File: config.mk
export PLATFORM = asap7
export DESIGN_NAME = video_vga_capture_flat
export DESIGN_NICKNAME = d
export VERILOG_FILES = /design/src/rtl/video_vga_capture_if.sv /design/src/rtl/video_vga_capture.sv /design/src/flat_wrapper.sv
export SDC_FILE = /design/constraint.sdc
export NUM_CORES = 1
export LEC_CHECK = 0
export ABC_AREA = 1
export BUFFER_PORTS_ARGS = -buffer_cell BUFx4_ASAP7_75t_R
export CORE_MARGIN = 1.5
export CORE_UTILIZATION = 40
export CORNER = TC
export DETAILED_ROUTE_END_ITERATION = 10
export SLEW_MARGIN = 20
export SYNTH_ARGS = -nofsm -noshare
export SYNTH_HDL_FRONTEND = slang
export SYNTH_SLANG_ARGS = --single-unit
File: constraint.sdc
# times in ps, capacitances in fF
create_clock -name clk -period 480 [get_ports clk]
set_input_delay 48 -clock clk [delete_from_list [all_inputs] [get_ports clk]]
set_output_delay 48 -clock clk [all_outputs]
set_load 0.5 [all_outputs]
File: src/rtl/video_vga_capture_if.sv
`default_nettype none
// ============================================================================
// Module      : video_vga_capture_if
// Description : Signal bundle between a VGA source and the VGA capture block.
//               master drives the vga_* pins and observes the pix_*/status
//               side; slave (the capture block) samples vga_* and drives the
//               pixel stream, frame/lock/error flags and timing measurements.
//   vga_r/g/b      4b each  colour
//   vga_hsync      1b       horizontal sync, active-high
//   vga_vsync      1b       vertical sync, active-high
//   pix_valid      1b       pix_* carry an active pixel (only while locked)
//   pix_x / pix_y  10b      active column / row
//   pix_rgb        12b      {r,g,b} of that pixel
//   frame_start    1b       pulse at each vsync-anchored hsync edge
//   locked         1b       timing locked
//   err            1b       pulse on any timing violation
//   meas_h_total   11b      last measured line period (clocks)
//   meas_v_total   11b      last measured lines per frame
// Revision    : 1.0 - initial release
// ============================================================================
interface video_vga_capture_if;
    logic [3:0]  vga_r;
    logic [3:0]  vga_g;
    logic [3:0]  vga_b;
    logic        vga_hsync;
    logic        vga_vsync;
    logic        pix_valid;
    logic [9:0]  pix_x;
    logic [9:0]  pix_y;
    logic [11:0] pix_rgb;
    logic        frame_start;
    logic        locked;
    logic        err;
    logic [10:0] meas_h_total;
    logic [10:0] meas_v_total;

    modport master (
        output vga_r, vga_g, vga_b, vga_hsync, vga_vsync,
        input  pix_valid, pix_x, pix_y, pix_rgb, frame_start, locked, err,
               meas_h_total, meas_v_total
    );

    modport slave (
        input  vga_r, vga_g, vga_b, vga_hsync, vga_vsync,
        output pix_valid, pix_x, pix_y, pix_rgb, frame_start, locked, err,
               meas_h_total, meas_v_total
    );
endinterface
`default_nettype wire

File: src/rtl/video_vga_capture.sv
`default_nettype none
// ============================================================================
// Module      : video_vga_capture
// Description : VGA receiver. Registers the incoming VGA pins, recovers pixel
//               coordinates from the sync edges, measures line and frame
//               timing, and locks after LOCK_FRAMES clean frames following a
//               frame anchor. Pixel outputs appear two clocks after the input.
//   clk  : pixel clock (same clock as the VGA source)
//   rst  : synchronous active-high reset
//   vga  : slave side of video_vga_capture_if (vga_* in, pix_*/status out)
// Revision    : 1.0 - initial release
// ============================================================================
module video_vga_capture #(
    parameter int H_ACTIVE     = 640,
    parameter int H_SYNC       = 96,
    parameter int H_BACK_PORCH = 48,
    parameter int H_TOTAL      = 800,
    parameter int V_ACTIVE     = 480,
    parameter int V_SYNC       = 2,
    parameter int V_BACK_PORCH = 33,
    parameter int V_TOTAL      = 525,
    parameter int LOCK_FRAMES  = 2
) (
    input wire                 clk,
    input wire                 rst,
    video_vga_capture_if.slave vga
);

    localparam logic [10:0] c_SAT    = 11'h7FF;
    localparam logic [10:0] c_X_LO   = 11'(H_SYNC + H_BACK_PORCH);
    localparam logic [10:0] c_Y_LO   = 11'(V_SYNC + V_BACK_PORCH - 1);
    localparam logic [10:0] c_H_ACT  = 11'(H_ACTIVE);
    localparam logic [10:0] c_V_ACT  = 11'(V_ACTIVE);
    localparam logic [11:0] c_H_TOT  = 12'(H_TOTAL);
    localparam logic [11:0] c_H_SYN  = 12'(H_SYNC);
    localparam logic [11:0] c_V_TOT  = 12'(V_TOTAL);
    localparam logic [7:0]  c_LOCK_N = 8'(LOCK_FRAMES);

    localparam logic [1:0] c_ST_SEARCH = 2'd0;
    localparam logic [1:0] c_ST_CHECK  = 2'd1;
    localparam logic [1:0] c_ST_LOCKED = 2'd2;

    // Stage 1 input registers and edge history
    logic [3:0]  r_s1_r, r_s1_g, r_s1_b;
    logic        r_s1_hs, r_s1_vs, r_hs_prev, r_vs_prev;
    logic        r_s1_vld, r_hist_vld;

    // Timing recovery state
    logic [10:0] r_x_cnt, r_line_cnt;
    logic        r_vs_pend, r_hs_seen, r_anchor_seen;
    logic [1:0]  r_state, w_state_nxt;
    logic [7:0]  r_good, w_good_nxt, w_good_inc;

    // Output registers
    logic        r_pix_valid, r_frame_start, r_locked, r_err;
    logic [9:0]  r_pix_x, r_pix_y;
    logic [11:0] r_pix_rgb;
    logic [10:0] r_meas_h, r_meas_v;

    // Combinational datapath
    logic        w_hs_rise, w_hs_fall, w_vs_rise, w_anchor;
    logic [10:0] w_x_inc, w_x_nxt, w_line_inc, w_line_nxt;
    logic        w_vs_pend_nxt;
    logic [11:0] w_h_period, w_v_lines;
    logic [10:0] w_h_meas, w_v_meas;
    logic [10:0] w_x_off, w_y_off;
    logic        w_viol, w_err;
    logic        w_locked_nxt, w_pix_valid_nxt;
    logic [9:0]  w_pix_x_nxt, w_pix_y_nxt;
    logic [11:0] w_pix_rgb_nxt;

    // ------------------------------------------------------------------
    // Stage 1: register pins. r_hist_vld gates edge detection so the first
    // sample after reset cannot be mistaken for an edge.
    // ------------------------------------------------------------------
    always_ff @(posedge clk) begin
        if (rst) begin
            r_s1_r     <= 4'd0;
            r_s1_g     <= 4'd0;
            r_s1_b     <= 4'd0;
            r_s1_hs    <= 1'b0;
            r_s1_vs    <= 1'b0;
            r_hs_prev  <= 1'b0;
            r_vs_prev  <= 1'b0;
            r_s1_vld   <= 1'b0;
            r_hist_vld <= 1'b0;
        end else begin
            r_s1_r     <= vga.vga_r;
            r_s1_g     <= vga.vga_g;
            r_s1_b     <= vga.vga_b;
            r_s1_hs    <= vga.vga_hsync;
            r_s1_vs    <= vga.vga_vsync;
            r_hs_prev  <= r_s1_hs;
            r_vs_prev  <= r_s1_vs;
            r_s1_vld   <= 1'b1;
            r_hist_vld <= r_s1_vld;
        end
    end

    // ------------------------------------------------------------------
    // Coordinate recovery and violation detection. The *_nxt counter values
    // are the coordinates of the sample currently held in stage 1.
    // ------------------------------------------------------------------
    always_comb begin
        w_hs_rise  = r_hist_vld & r_s1_hs & ~r_hs_prev;
        w_hs_fall  = r_hist_vld & ~r_s1_hs & r_hs_prev;
        w_vs_rise  = r_hist_vld & r_s1_vs & ~r_vs_prev;
        // A vsync rise in the same sample as the hsync rise still anchors.
        w_anchor   = w_hs_rise & (r_vs_pend | w_vs_rise);

        w_x_inc    = (r_x_cnt == c_SAT) ? c_SAT : r_x_cnt + 11'd1;
        w_x_nxt    = w_hs_rise ? 11'd0 : w_x_inc;
        w_line_inc = (r_line_cnt == c_SAT) ? c_SAT : r_line_cnt + 11'd1;
        w_line_nxt = w_anchor ? 11'd0 : (w_hs_rise ? w_line_inc : r_line_cnt);
        w_vs_pend_nxt = w_anchor ? 1'b0 : (r_vs_pend | w_vs_rise);

        // 12-bit so a saturated counter (2047) gives 2048, never wraps to 0.
        w_h_period = {1'b0, r_x_cnt} + 12'd1;
        w_v_lines  = {1'b0, r_line_cnt} + 12'd1;
        w_h_meas   = w_h_period[11] ? c_SAT : w_h_period[10:0];
        w_v_meas   = w_v_lines[11] ? c_SAT : w_v_lines[10:0];

        w_viol = (w_hs_rise & r_hs_seen & (w_h_period != c_H_TOT))
               | (w_hs_fall & r_hs_seen & (w_h_period != c_H_SYN))
               | (w_anchor & r_anchor_seen & (w_v_lines != c_V_TOT))
               | ((w_x_nxt == c_SAT) & (r_x_cnt != c_SAT))
               | ((w_line_nxt == c_SAT) & (r_line_cnt != c_SAT));
        w_err  = w_viol & (r_state != c_ST_SEARCH);

        // Offsets below the window wrap to large values and fail the range test.
        w_x_off = w_x_nxt - c_X_LO;
        w_y_off = w_line_nxt - c_Y_LO;
    end

    always_ff @(posedge clk) begin
        if (rst) begin
            r_x_cnt       <= 11'd0;
            r_line_cnt    <= 11'd0;
            r_vs_pend     <= 1'b0;
            r_hs_seen     <= 1'b0;
            r_anchor_seen <= 1'b0;
            r_meas_h      <= 11'd0;
            r_meas_v      <= 11'd0;
        end else begin
            r_x_cnt    <= w_x_nxt;
            r_line_cnt <= w_line_nxt;
            r_vs_pend  <= w_vs_pend_nxt;
            if (w_hs_rise) begin
                r_hs_seen <= 1'b1;
                if (r_hs_seen) r_meas_h <= w_h_meas;
            end
            if (w_anchor) begin
                r_anchor_seen <= 1'b1;
                if (r_anchor_seen) r_meas_v <= w_v_meas;
            end
        end
    end

    // ------------------------------------------------------------------
    // Lock FSM: state register
    // ------------------------------------------------------------------
    always_ff @(posedge clk) begin
        if (rst) begin
            r_state <= c_ST_SEARCH;
            r_good  <= 8'd0;
        end else begin
            r_state <= w_state_nxt;
            r_good  <= w_good_nxt;
        end
    end

    // Lock FSM: next state. Any violation in CHECK aborts the frame, so an
    // anchor reached in CHECK always closes a clean frame.
    always_comb begin
        w_state_nxt = r_state;
        w_good_nxt  = r_good;
        w_good_inc  = r_good + 8'd1;
        case (r_state)
            c_ST_SEARCH: begin
                if (w_anchor) begin
                    w_state_nxt = c_ST_CHECK;
                    w_good_nxt  = 8'd0;
                end
            end
            c_ST_CHECK: begin
                if (w_err) begin
                    w_state_nxt = c_ST_SEARCH;
                end else if (w_anchor) begin
                    w_good_nxt = w_good_inc;
                    if (w_good_inc == c_LOCK_N) w_state_nxt = c_ST_LOCKED;
                end
            end
            c_ST_LOCKED: begin
                if (w_err) w_state_nxt = c_ST_SEARCH;
            end
            default: w_state_nxt = c_ST_SEARCH;
        endcase
    end

    // Lock FSM: outputs. pix_valid follows the next lock state so it drops
    // in the same cycle as locked.
    always_comb begin
        w_locked_nxt    = (w_state_nxt == c_ST_LOCKED);
        w_pix_valid_nxt = w_locked_nxt & (w_x_off < c_H_ACT) & (w_y_off < c_V_ACT);
        w_pix_x_nxt     = w_pix_valid_nxt ? w_x_off[9:0] : 10'd0;
        w_pix_y_nxt     = w_pix_valid_nxt ? w_y_off[9:0] : 10'd0;
        w_pix_rgb_nxt   = w_pix_valid_nxt ? {r_s1_r, r_s1_g, r_s1_b} : 12'd0;
    end

    always_ff @(posedge clk) begin
        if (rst) begin
            r_pix_valid   <= 1'b0;
            r_pix_x       <= 10'd0;
            r_pix_y       <= 10'd0;
            r_pix_rgb     <= 12'd0;
            r_frame_start <= 1'b0;
            r_locked      <= 1'b0;
            r_err         <= 1'b0;
        end else begin
            r_pix_valid   <= w_pix_valid_nxt;
            r_pix_x       <= w_pix_x_nxt;
            r_pix_y       <= w_pix_y_nxt;
            r_pix_rgb     <= w_pix_rgb_nxt;
            r_frame_start <= w_anchor;
            r_locked      <= w_locked_nxt;
            r_err         <= w_err;
        end
    end

    assign vga.pix_valid    = r_pix_valid;
    assign vga.pix_x        = r_pix_x;
    assign vga.pix_y        = r_pix_y;
    assign vga.pix_rgb      = r_pix_rgb;
    assign vga.frame_start  = r_frame_start;
    assign vga.locked       = r_locked;
    assign vga.err          = r_err;
    assign vga.meas_h_total = r_meas_h;
    assign vga.meas_v_total = r_meas_v;

endmodule
`default_nettype wire
File: src/flat_wrapper.sv
// flat-port wrapper written by rule: the top's interface ports become plain ports
module video_vga_capture_flat 
#(
    parameter int H_ACTIVE     = 640,
    parameter int H_SYNC       = 96,
    parameter int H_BACK_PORCH = 48,
    parameter int H_TOTAL      = 800,
    parameter int V_ACTIVE     = 480,
    parameter int V_SYNC       = 2,
    parameter int V_BACK_PORCH = 33,
    parameter int V_TOTAL      = 525,
    parameter int LOCK_FRAMES  = 2
)
  (clk, rst, vga_vga_r, vga_vga_g, vga_vga_b, vga_vga_hsync, vga_vga_vsync, vga_pix_valid, vga_pix_x, vga_pix_y, vga_pix_rgb, vga_frame_start, vga_locked, vga_err, vga_meas_h_total, vga_meas_v_total);
  video_vga_capture_if vga_i ();
  input wire clk;
  input wire rst;
  input wire logic [$bits(vga_i.vga_r)-1:0] vga_vga_r;
  input wire logic [$bits(vga_i.vga_g)-1:0] vga_vga_g;
  input wire logic [$bits(vga_i.vga_b)-1:0] vga_vga_b;
  input wire logic [$bits(vga_i.vga_hsync)-1:0] vga_vga_hsync;
  input wire logic [$bits(vga_i.vga_vsync)-1:0] vga_vga_vsync;
  output wire logic [$bits(vga_i.pix_valid)-1:0] vga_pix_valid;
  output wire logic [$bits(vga_i.pix_x)-1:0] vga_pix_x;
  output wire logic [$bits(vga_i.pix_y)-1:0] vga_pix_y;
  output wire logic [$bits(vga_i.pix_rgb)-1:0] vga_pix_rgb;
  output wire logic [$bits(vga_i.frame_start)-1:0] vga_frame_start;
  output wire logic [$bits(vga_i.locked)-1:0] vga_locked;
  output wire logic [$bits(vga_i.err)-1:0] vga_err;
  output wire logic [$bits(vga_i.meas_h_total)-1:0] vga_meas_h_total;
  output wire logic [$bits(vga_i.meas_v_total)-1:0] vga_meas_v_total;
  assign vga_i.vga_r = vga_vga_r;
  assign vga_i.vga_g = vga_vga_g;
  assign vga_i.vga_b = vga_vga_b;
  assign vga_i.vga_hsync = vga_vga_hsync;
  assign vga_i.vga_vsync = vga_vga_vsync;
  assign vga_pix_valid = vga_i.pix_valid;
  assign vga_pix_x = vga_i.pix_x;
  assign vga_pix_y = vga_i.pix_y;
  assign vga_pix_rgb = vga_i.pix_rgb;
  assign vga_frame_start = vga_i.frame_start;
  assign vga_locked = vga_i.locked;
  assign vga_err = vga_i.err;
  assign vga_meas_h_total = vga_i.meas_h_total;
  assign vga_meas_v_total = vga_i.meas_v_total;
  video_vga_capture #(.H_ACTIVE(H_ACTIVE), .H_SYNC(H_SYNC), .H_BACK_PORCH(H_BACK_PORCH), .H_TOTAL(H_TOTAL), .V_ACTIVE(V_ACTIVE), .V_SYNC(V_SYNC), .V_BACK_PORCH(V_BACK_PORCH), .V_TOTAL(V_TOTAL), .LOCK_FRAMES(LOCK_FRAMES)) u_core (.clk(clk), .rst(rst), .vga(vga_i));
endmodule
## Yosys cells after proc, flatten, opt, wreduce, memory -nomap -nowiden

Index checks and enable logic that the tools add are counted.

| operators by class | value |
|---|---|
| $add $sub $neg | 7 |
| order comparisons | 2 |
| equality and inequality tests | 16 |
| mux-type cells | 18 |
| bitwise gates (word level) | 27 |
| reduce and logical (&&, ||, !) cells | 8 |

Operator list:

| cell | count |
|---|---|
| $mux W11 | 7 |
| $eq A11 B11 Y1 const B | 4 |
| $add A11 B1 Y12 const B | 2 |
| $mux W8 | 3 |
| $ne A12 B10 Y1 const B | 2 |
| $add A11 B1 Y11 const B | 2 |
| $ne A11 B11 Y1 const B | 2 |
| $and A1 B1 Y1 | 18 |
| $pmux W8 S2 | 1 |
| $ne A12 B7 Y1 const B | 1 |
| $lt A11 B10 Y1 const B | 1 |
| $lt A11 B9 Y1 const B | 1 |
| $sub A11 B6 Y11 const B | 1 |
| $sub A11 B8 Y11 const B | 1 |
| $mux W2 | 5 |
| $add A8 B1 Y8 const B | 1 |
| $eq A8 B2 Y1 const B | 1 |
| $pmux W2 S3 | 1 |
| $or A1 B1 Y1 | 5 |
| $eq A2 B2 Y1 const B | 2 |
| $ne A2 B1 Y1 const B | 2 |
| $not A1 Y1 | 4 |
| $reduce_and A2 Y1 | 2 |
| $reduce_and A4 Y1 | 1 |
| other kinds (6) | 8 |

| storage, ports and cells | value |
|---|---|
| register bits after elaboration | 111 |
| bits of input ports | 16 |
| output and inout bits | 58 |
| word-level logic and storage cells | 103 |

## Logic depth before layout (Yosys ltp)

Gate-level depths: netlist of the first run.

| depth | value |
|---|---|
| word-level depth | 17 |
| mapped depth | 15 |
| mapped depth without buffers | 14 |

## Least setup slack after synthesis of the first run

No wires, ideal clock.

| path | value |
|---|---|
| path kind | register -> register |
| from | reg u_core.r_line_cnt[0] |
| to | reg u_core.r_pix_y[4], in the netlist u_core.vga.pix_y[4] |
| setup time | 21.1 ps |
| arrival time | 393.3 ps |
| required time | 458.9 ps |
| setup slack | 65.6 ps |
| stages on the path, launching flop included | 15 |
| buffers on the path | 2 |
| period minus slack after synthesis | 414.4 ps |
| path through | DFFHQNx1 > NOR2x2 > NAND2x2 > NOR2x2 > BUFx6f > AOI21x1 > OAI21x1 > NOR2x1 > INVx2 > OAI21x1 > NAND3x1 > XOR2x2 > NAND2x2 > BUFx12f > NOR3x1 |

| between the ends | value |
|---|---|
| word-level cells in the longest chain between the ends | 15 |
| elaborated cells between the ends (all ways) | 25 |
| classes of those cells | add/sub (3); order compare (1); eq/ne (5); mux (6); bitwise (9); reduce/logical (1) |

RTL lines:

| element | RTL line | RTL |
|---|---|---|
| from (decl) | video_vga_capture.sv:49 | `logic [10:0] r_x_cnt, r_line_cnt;` |
| from (signal assigned) | video_vga_capture.sv:146 | `r_line_cnt <= w_line_nxt;` |
| branches (longest 15 deep; another with $add A11 B1 Y11) | - |  |
| to (signal assigned) | video_vga_capture.sv:222 | `r_pix_y <= w_pix_y_nxt;` |
| to (decl) | video_vga_capture.sv:56 | `logic [9:0] r_pix_x, r_pix_y;` |

Parallel ways; which one is timed is not known.
A chain may end at the register's enable or synchronous reset.

## Worst setup path in the final report of the first run

| path | value |
|---|---|
| from | reg u_core.r_line_cnt[4] |
| to | reg u_core.r_pix_y[1], in the netlist u_core.vga.pix_y[1] |

The elaborated chain is that of the path after synthesis.

==> out/metrics.yaml, run 1 <==
power_density_nw_per_um2: 4564
row_count: 53
final-max-slew-violation-count: 0
wl_per_cell_um: 1.896
clockBufferDepth: 2
die_h_um: 17.68
dp_hpwl_um: 1284
yosysSeqAreaShare: 0.3719
portBuffers: 73
period_needed_ps: 461.3
cp.required_ps: 535
fmax_mhz: 2168
slew_headroom: 0.4950
stdcell_area_um2: 100.6
grt_pass1_wl_um: 2692
ys_seq_elements: 110
synth_cell_type_count: 31
synth_flop_cell: "DFFHQNx1"
tns_ps: 0
wirelength_um: 1661
synth_warnings: 1
gr-max-usage-layer: "M2"
diodes: 0
clock_skew_ps: 6.196
m2_usage: 0.1481
worstMarginPinSlew_ps: 161.6
finalCritPeriodShare: 0.9610
rsz0062_at_grt: "no"
async_reset_ff_frac: 0
mostFrequentLayoutCell: "INVx1"
dr.pass1.iters: 3
drt-initial-drc-count: 91
path_class: "register to register"
h-tree-depth: 3
most-common-layout-cells: "INVx1 (116), DFFHQNx1 (110), BUFx4 (82)"
ant_nets: 0
clock_latency_ps: 71
clk_pin_slew_ps: 38
setup_violations: 0
syn_avg_cell_area_um2: 0.1295
fp.dieW_um: 17.68
syn-num-nets: 682
overflow: 0
first_global_vias: 5372
via_count: 5377
grt_use_m3: 0.1317
via_per_inst: 6.138
status: "finished, final reports clean"
p_leak_uw: 0.09826
finalPower_uw: 459.0
hold_viol: 0
synth_area_um2: 86.24
endpoint_kind: "register"
gp_congestion: 0.5358
synth_top_area_frac: 0.3719
drc_errors: 0
fin_util: 0.4803
vdd_ir_drop_max_v: 0.002310
use_m4: 0.02122
grt_max_degree: 35
drive_gt1_frac: 0.3312
regArea_um2: 32.08
min_path_type: "primary input to register"
fill_cells: 1084
numClockSinks: 110
initial_core_util: 0.4118
multi_input_comb_area_um2: 46.13
critPathLaunchType: "register"
cp_max_fo: 9
cp.arrival_ps: 517
yosys.area.top_type: "DFFHQNx1"
synth.area.top_cells: "DFFHQNx1 (37%), NOR2x1 (6.8%), AOI21x1 (6.2%)"
cts_root_buf: "BUFx4"
cts_tree: "built"
cts_buffers: 9
dieArea_um2: 312.7
grt_usage: 0.06519
syn2layout_area_growth_pct: 16.62
synth_cells: 666
fin_nets: 781
placed_cell_area_um2: 96.21
coreArea_um2: 209.4
cap_violations: 0
io_pins: 74
==> critical path, cell delays in order, from the launching register on <==
cell,delay [ps]
DFFHQNx1,74
NOR2x1,25
NAND2x1,31
NOR2x2,31
BUFx3,34
AOI21x1,20
OAI21x1,24
NOR2x1,28
AND2x2,28
AND3x1,30
NOR2x1,16
NOR2x1,18
NAND2x2,27
BUFx6f,38
NOR3x1,15
==> where the power goes <==
| part | switching, uW | leakage, uW | total, uW | internal, uW |
|---|---|---|---|---|
| combinational | 13.3 | 0.0716 | 25.5 | 12.1 |
| sequential | 3.09 | 0.0242 | 275 | 272 |
| clock | 111 | 0.00242 | 159 | 48.1 |
==> metal layers <==
metal | vias to the layer above | wire (um) | share of wire
M7 | - | 0 | 0
M6 | 0 | 0 | 0
M5 | 0 | 39 | 0.023
M4 | 46 | 106 | 0.064
M3 | 197 | 818 | 0.49
M2 | 2886 | 697 | 0.42
M1 | 2248 | - | -
==> state kept, by name (all words and copies together), names as in the netlist, 8 cells and up <==
signal	flops
u_core.vga.pix_rgb	12
u_core.r_line_cnt	11
u_core.r_x_cnt	11
u_core.vga.meas_h_total	11
u_core.vga.meas_v_total	11
u_core.vga.pix_x	10
u_core.vga.pix_y	10
u_core.r_good	8
==> kinds of logic after synthesis <==
kind of cell    synth area share
simple gates              0.3293
xor+xnor                 0.04091
compound gates            0.1637
other cells            0.0005072
flops                     0.3719
buf+inv                  0.09366
==> cell usage after synthesis (4+ instances only) <==
master / n
AOI21x1: 46
NAND2x2: 8
NOR2x1: 67
BUFx2: 15
OAI21x1: 36
OR3x1: 5
BUFx6f: 6
INVx1: 117
DFFHQNx1: 110
NOR3x1: 27
XOR2x2: 19
OA21x2: 26
AND2x2: 48
AO21x1: 16
NAND2x1: 58
NOR3x2: 9
NOR2x2: 5
NAND3x1: 17
AND3x1: 11
INVx2: 4
==> path summary, 6_finish.rpt <==
kind,depth (start not counted),endpoint,slack (ps),startpoint
min reg2reg,1,u_core.r_hist_vld$_SDFF_PP0_,49,u_core.r_s1_vld$_DFF_P_
max reg2reg,14,u_core.vga.pix_y[1]$_SDFF_PP0_,19,u_core.r_line_cnt[4]$_SDFF_PP0_
max,14,u_core.vga.pix_y[1]$_SDFF_PP0_,19,u_core.r_line_cnt[4]$_SDFF_PP0_
min,3,u_core.r_s1_hs$_SDFF_PP0_,15,vga_vga_hsync
==> through the flow <==
step                      worst slack, ps  hold slack, ps  cells
final                               18.72           14.94    876
after global routing                2.092           10.38    876
after CTS                           13.26           12.51    869
after detailed placement            20.16           49.66    839
after global placement              21.30           49.50    839
after floorplan                     65.59           48.86    666
==> area by class of cell <==
cell class                      count  share of cell area
Multi-Input combinational cell    409              0.4587
Tap cell                          106             0.03073
Sequential cell                   110              0.3189
Timing Repair Buffer              113              0.1115
Clock inverter                      7             0.01725
Tie cell                            1           0.0004349
Inverter                          121             0.05335
Clock buffer                        9            0.009133
==> timing repair <==
action | CTS | global route
hold endpoints to repair | 14 | 0
setup endpoints to repair | 0 | 25
resized for setup | 0 | 1
setup buffers | 0 | 6
hold buffers | 14 | 0
(Power assumes the default switching activity.)
==> inputs of run 2 (changes only) <==
CORE_MARGIN = unset   (was 1.5)
RECOVER_POWER = 50   (was unset)
==> run 2 against run 1 <==
- via count is 0.19% lower
- maximum frequency is 0.32% lower
- count of clock-buffer cells in the layout is 2 higher
- critical path depth stayed put
- non-clock buffer count is 4 higher
- largest power group unchanged
==> out/metrics.yaml, run 2 (synthesized netlist as in run 1, its figures left out) <==
cts_tree: "built"
via_per_inst: 6.092
wl_per_cell_um: 1.839
cts_root_buf: "BUFx4"
via_count: 5367
fmax_mhz: 2161
stdcell_area_um2: 100.3
wl_m4_um: 96
final-max-slew-violation-count: 0
power_density_nw_per_um2: 4665
cp.required_ps: 535
wirelength_um: 1620
critPathLaunchType: "register"
clock_skew_ps: 6.274
fin_util: 0.4701
vdd_ir_drop_max_v: 0.001333
fp.dieW_um: 16.68
dpl_worst_slack_ps: 17.28
dp_hpwl_um: 1275
hold_slack_ps: 17.70
fill_cells: 1082
clock_latency_ps: 70
tns_ps: 0
cap_violations: 0
overflow: 0
min_path_type: "primary input to register"
most-common-layout-cells: "INVx1 (117), DFFHQNx1 (110), BUFx4 (81)"
syn2layout_area_growth_pct: 16.31
gp_congestion: 0.5523
first_global_vias: 5345
m2_usage: 0.1699
row_count: 54
gr-max-usage-layer: "M2"
mostFrequentLayoutCell: "INVx1"
clk_pin_slew_ps: 35
clockBufferDepth: 2
worstMarginPinSlew_ps: 191.8
setup_violations: 0
status: "finished, final reports clean"
path_class: "register to register"
h-tree-depth: 3
slew_headroom: 0.4007
placed_cell_area_um2: 96.42
dr.pass1.iters: 4
initial_core_util: 0.4042
grt_use_m3: 0.1469
die_h_um: 16.68
grt_max_degree: 35
drc_errors: 0
fin_nets: 784
p_leak_uw: 0.09812
hold_viol: 0
cts_buffers: 9
io_pins: 74
period_needed_ps: 462.7
rsz0062_at_grt: "no"
cp_max_fo: 8
largest_reg_flops: 12
drive_gt1_frac: 0.3338
cts_resized: 0
grt_pass1_wl_um: 2620
layout_setup_ws_ps: 17.25
dieArea_um2: 278.3
finalCritPeriodShare: 0.9641
numClockSinks: 110
cp.arrival_ps: 517
endpoint_kind: "register"
drt-initial-drc-count: 79
coreArea_um2: 213.4
use_m4: 0.01996
diodes: 0
portBuffers: 73
ant_nets: 0
drt-m2-wl_um: 699
wl_m3_um: 792
grt_usage: 0.07258
==> run 2: power breakdown <==
part	internal (uW)	switching, uW
combinational	11.7	13.1
sequential	272	3.08
clock	65.9	102
total	349	119
==> run 2: final timing paths <==
check                                from                       endpoint  slack, ps  cells past startpoint
max          u_core.r_x_cnt[0]$_SDFF_PP0_  u_core.r_good[3]$_SDFFE_PP0P_         17                     14
min                          vga_vga_b[3]    u_core.r_s1_b[3]$_SDFF_PP0_         18                      3
max reg2reg  u_core.r_x_cnt[0]$_SDFF_PP0_  u_core.r_good[3]$_SDFFE_PP0P_         17                     14
min reg2reg       u_core.r_s1_vld$_DFF_P_   u_core.r_hist_vld$_SDFF_PP0_         45                      1
==> run 2: critical path: stages (launching register included) <==
cell      delay [ps]
DFFHQNx1          75
NOR2x2            26
NAND2x2           32
NOR2x2            31
NAND2x2           34
BUFx3             29
NAND2x2           11
NAND2x1           22
INVx1             18
AND3x1            22
NAND2x1           12
NOR2x1            27
OAI21x1           67
NAND3x1           20
AOI21x1           16
==> run 2: area by class of cell <==
cell class              instances  area (um^2)  share of cell area
multi-input cells             408        46.04              0.4590
clock inverters                 5        1.050             0.01047
flip-flops and latches        110        32.08              0.3198
clock buffers                  11        1.429             0.01424
repair buffers                117        11.17              0.1113
inverters                     121        5.351             0.05334
tie cells                       1      0.04374           0.0004360
well taps                     108        3.149             0.03140
==> run 2: routing by layer <==
layer | part of all wire | vias to the layer above
M7 | 0 | -
M6 | 0 | 0
M5 | 0.020 | 0
M4 | 0.059 | 37
M3 | 0.49 | 169
M2 | 0.43 | 2908
M1 | - | 2253
==> run 2: through the flow <==
step	cells	total power (uW)
2_1_floorplan	666	303.7
3_3_place_gp	846	310.2
3_5_place_dp	846	310.3
4_1_cts	876	471.7
5_1_grt	881	480.0
6_report	881	468.0
==> run 2: what timing repair did <==
| action | 4_1_cts | 5_1_grt |
|---|---|---|
| setup endpoints to repair | 0 | 15 |
| hold endpoints to repair | 14 | 0 |
| setup buffers | 0 | 5 |
| hold buffers | 14 | 0 |
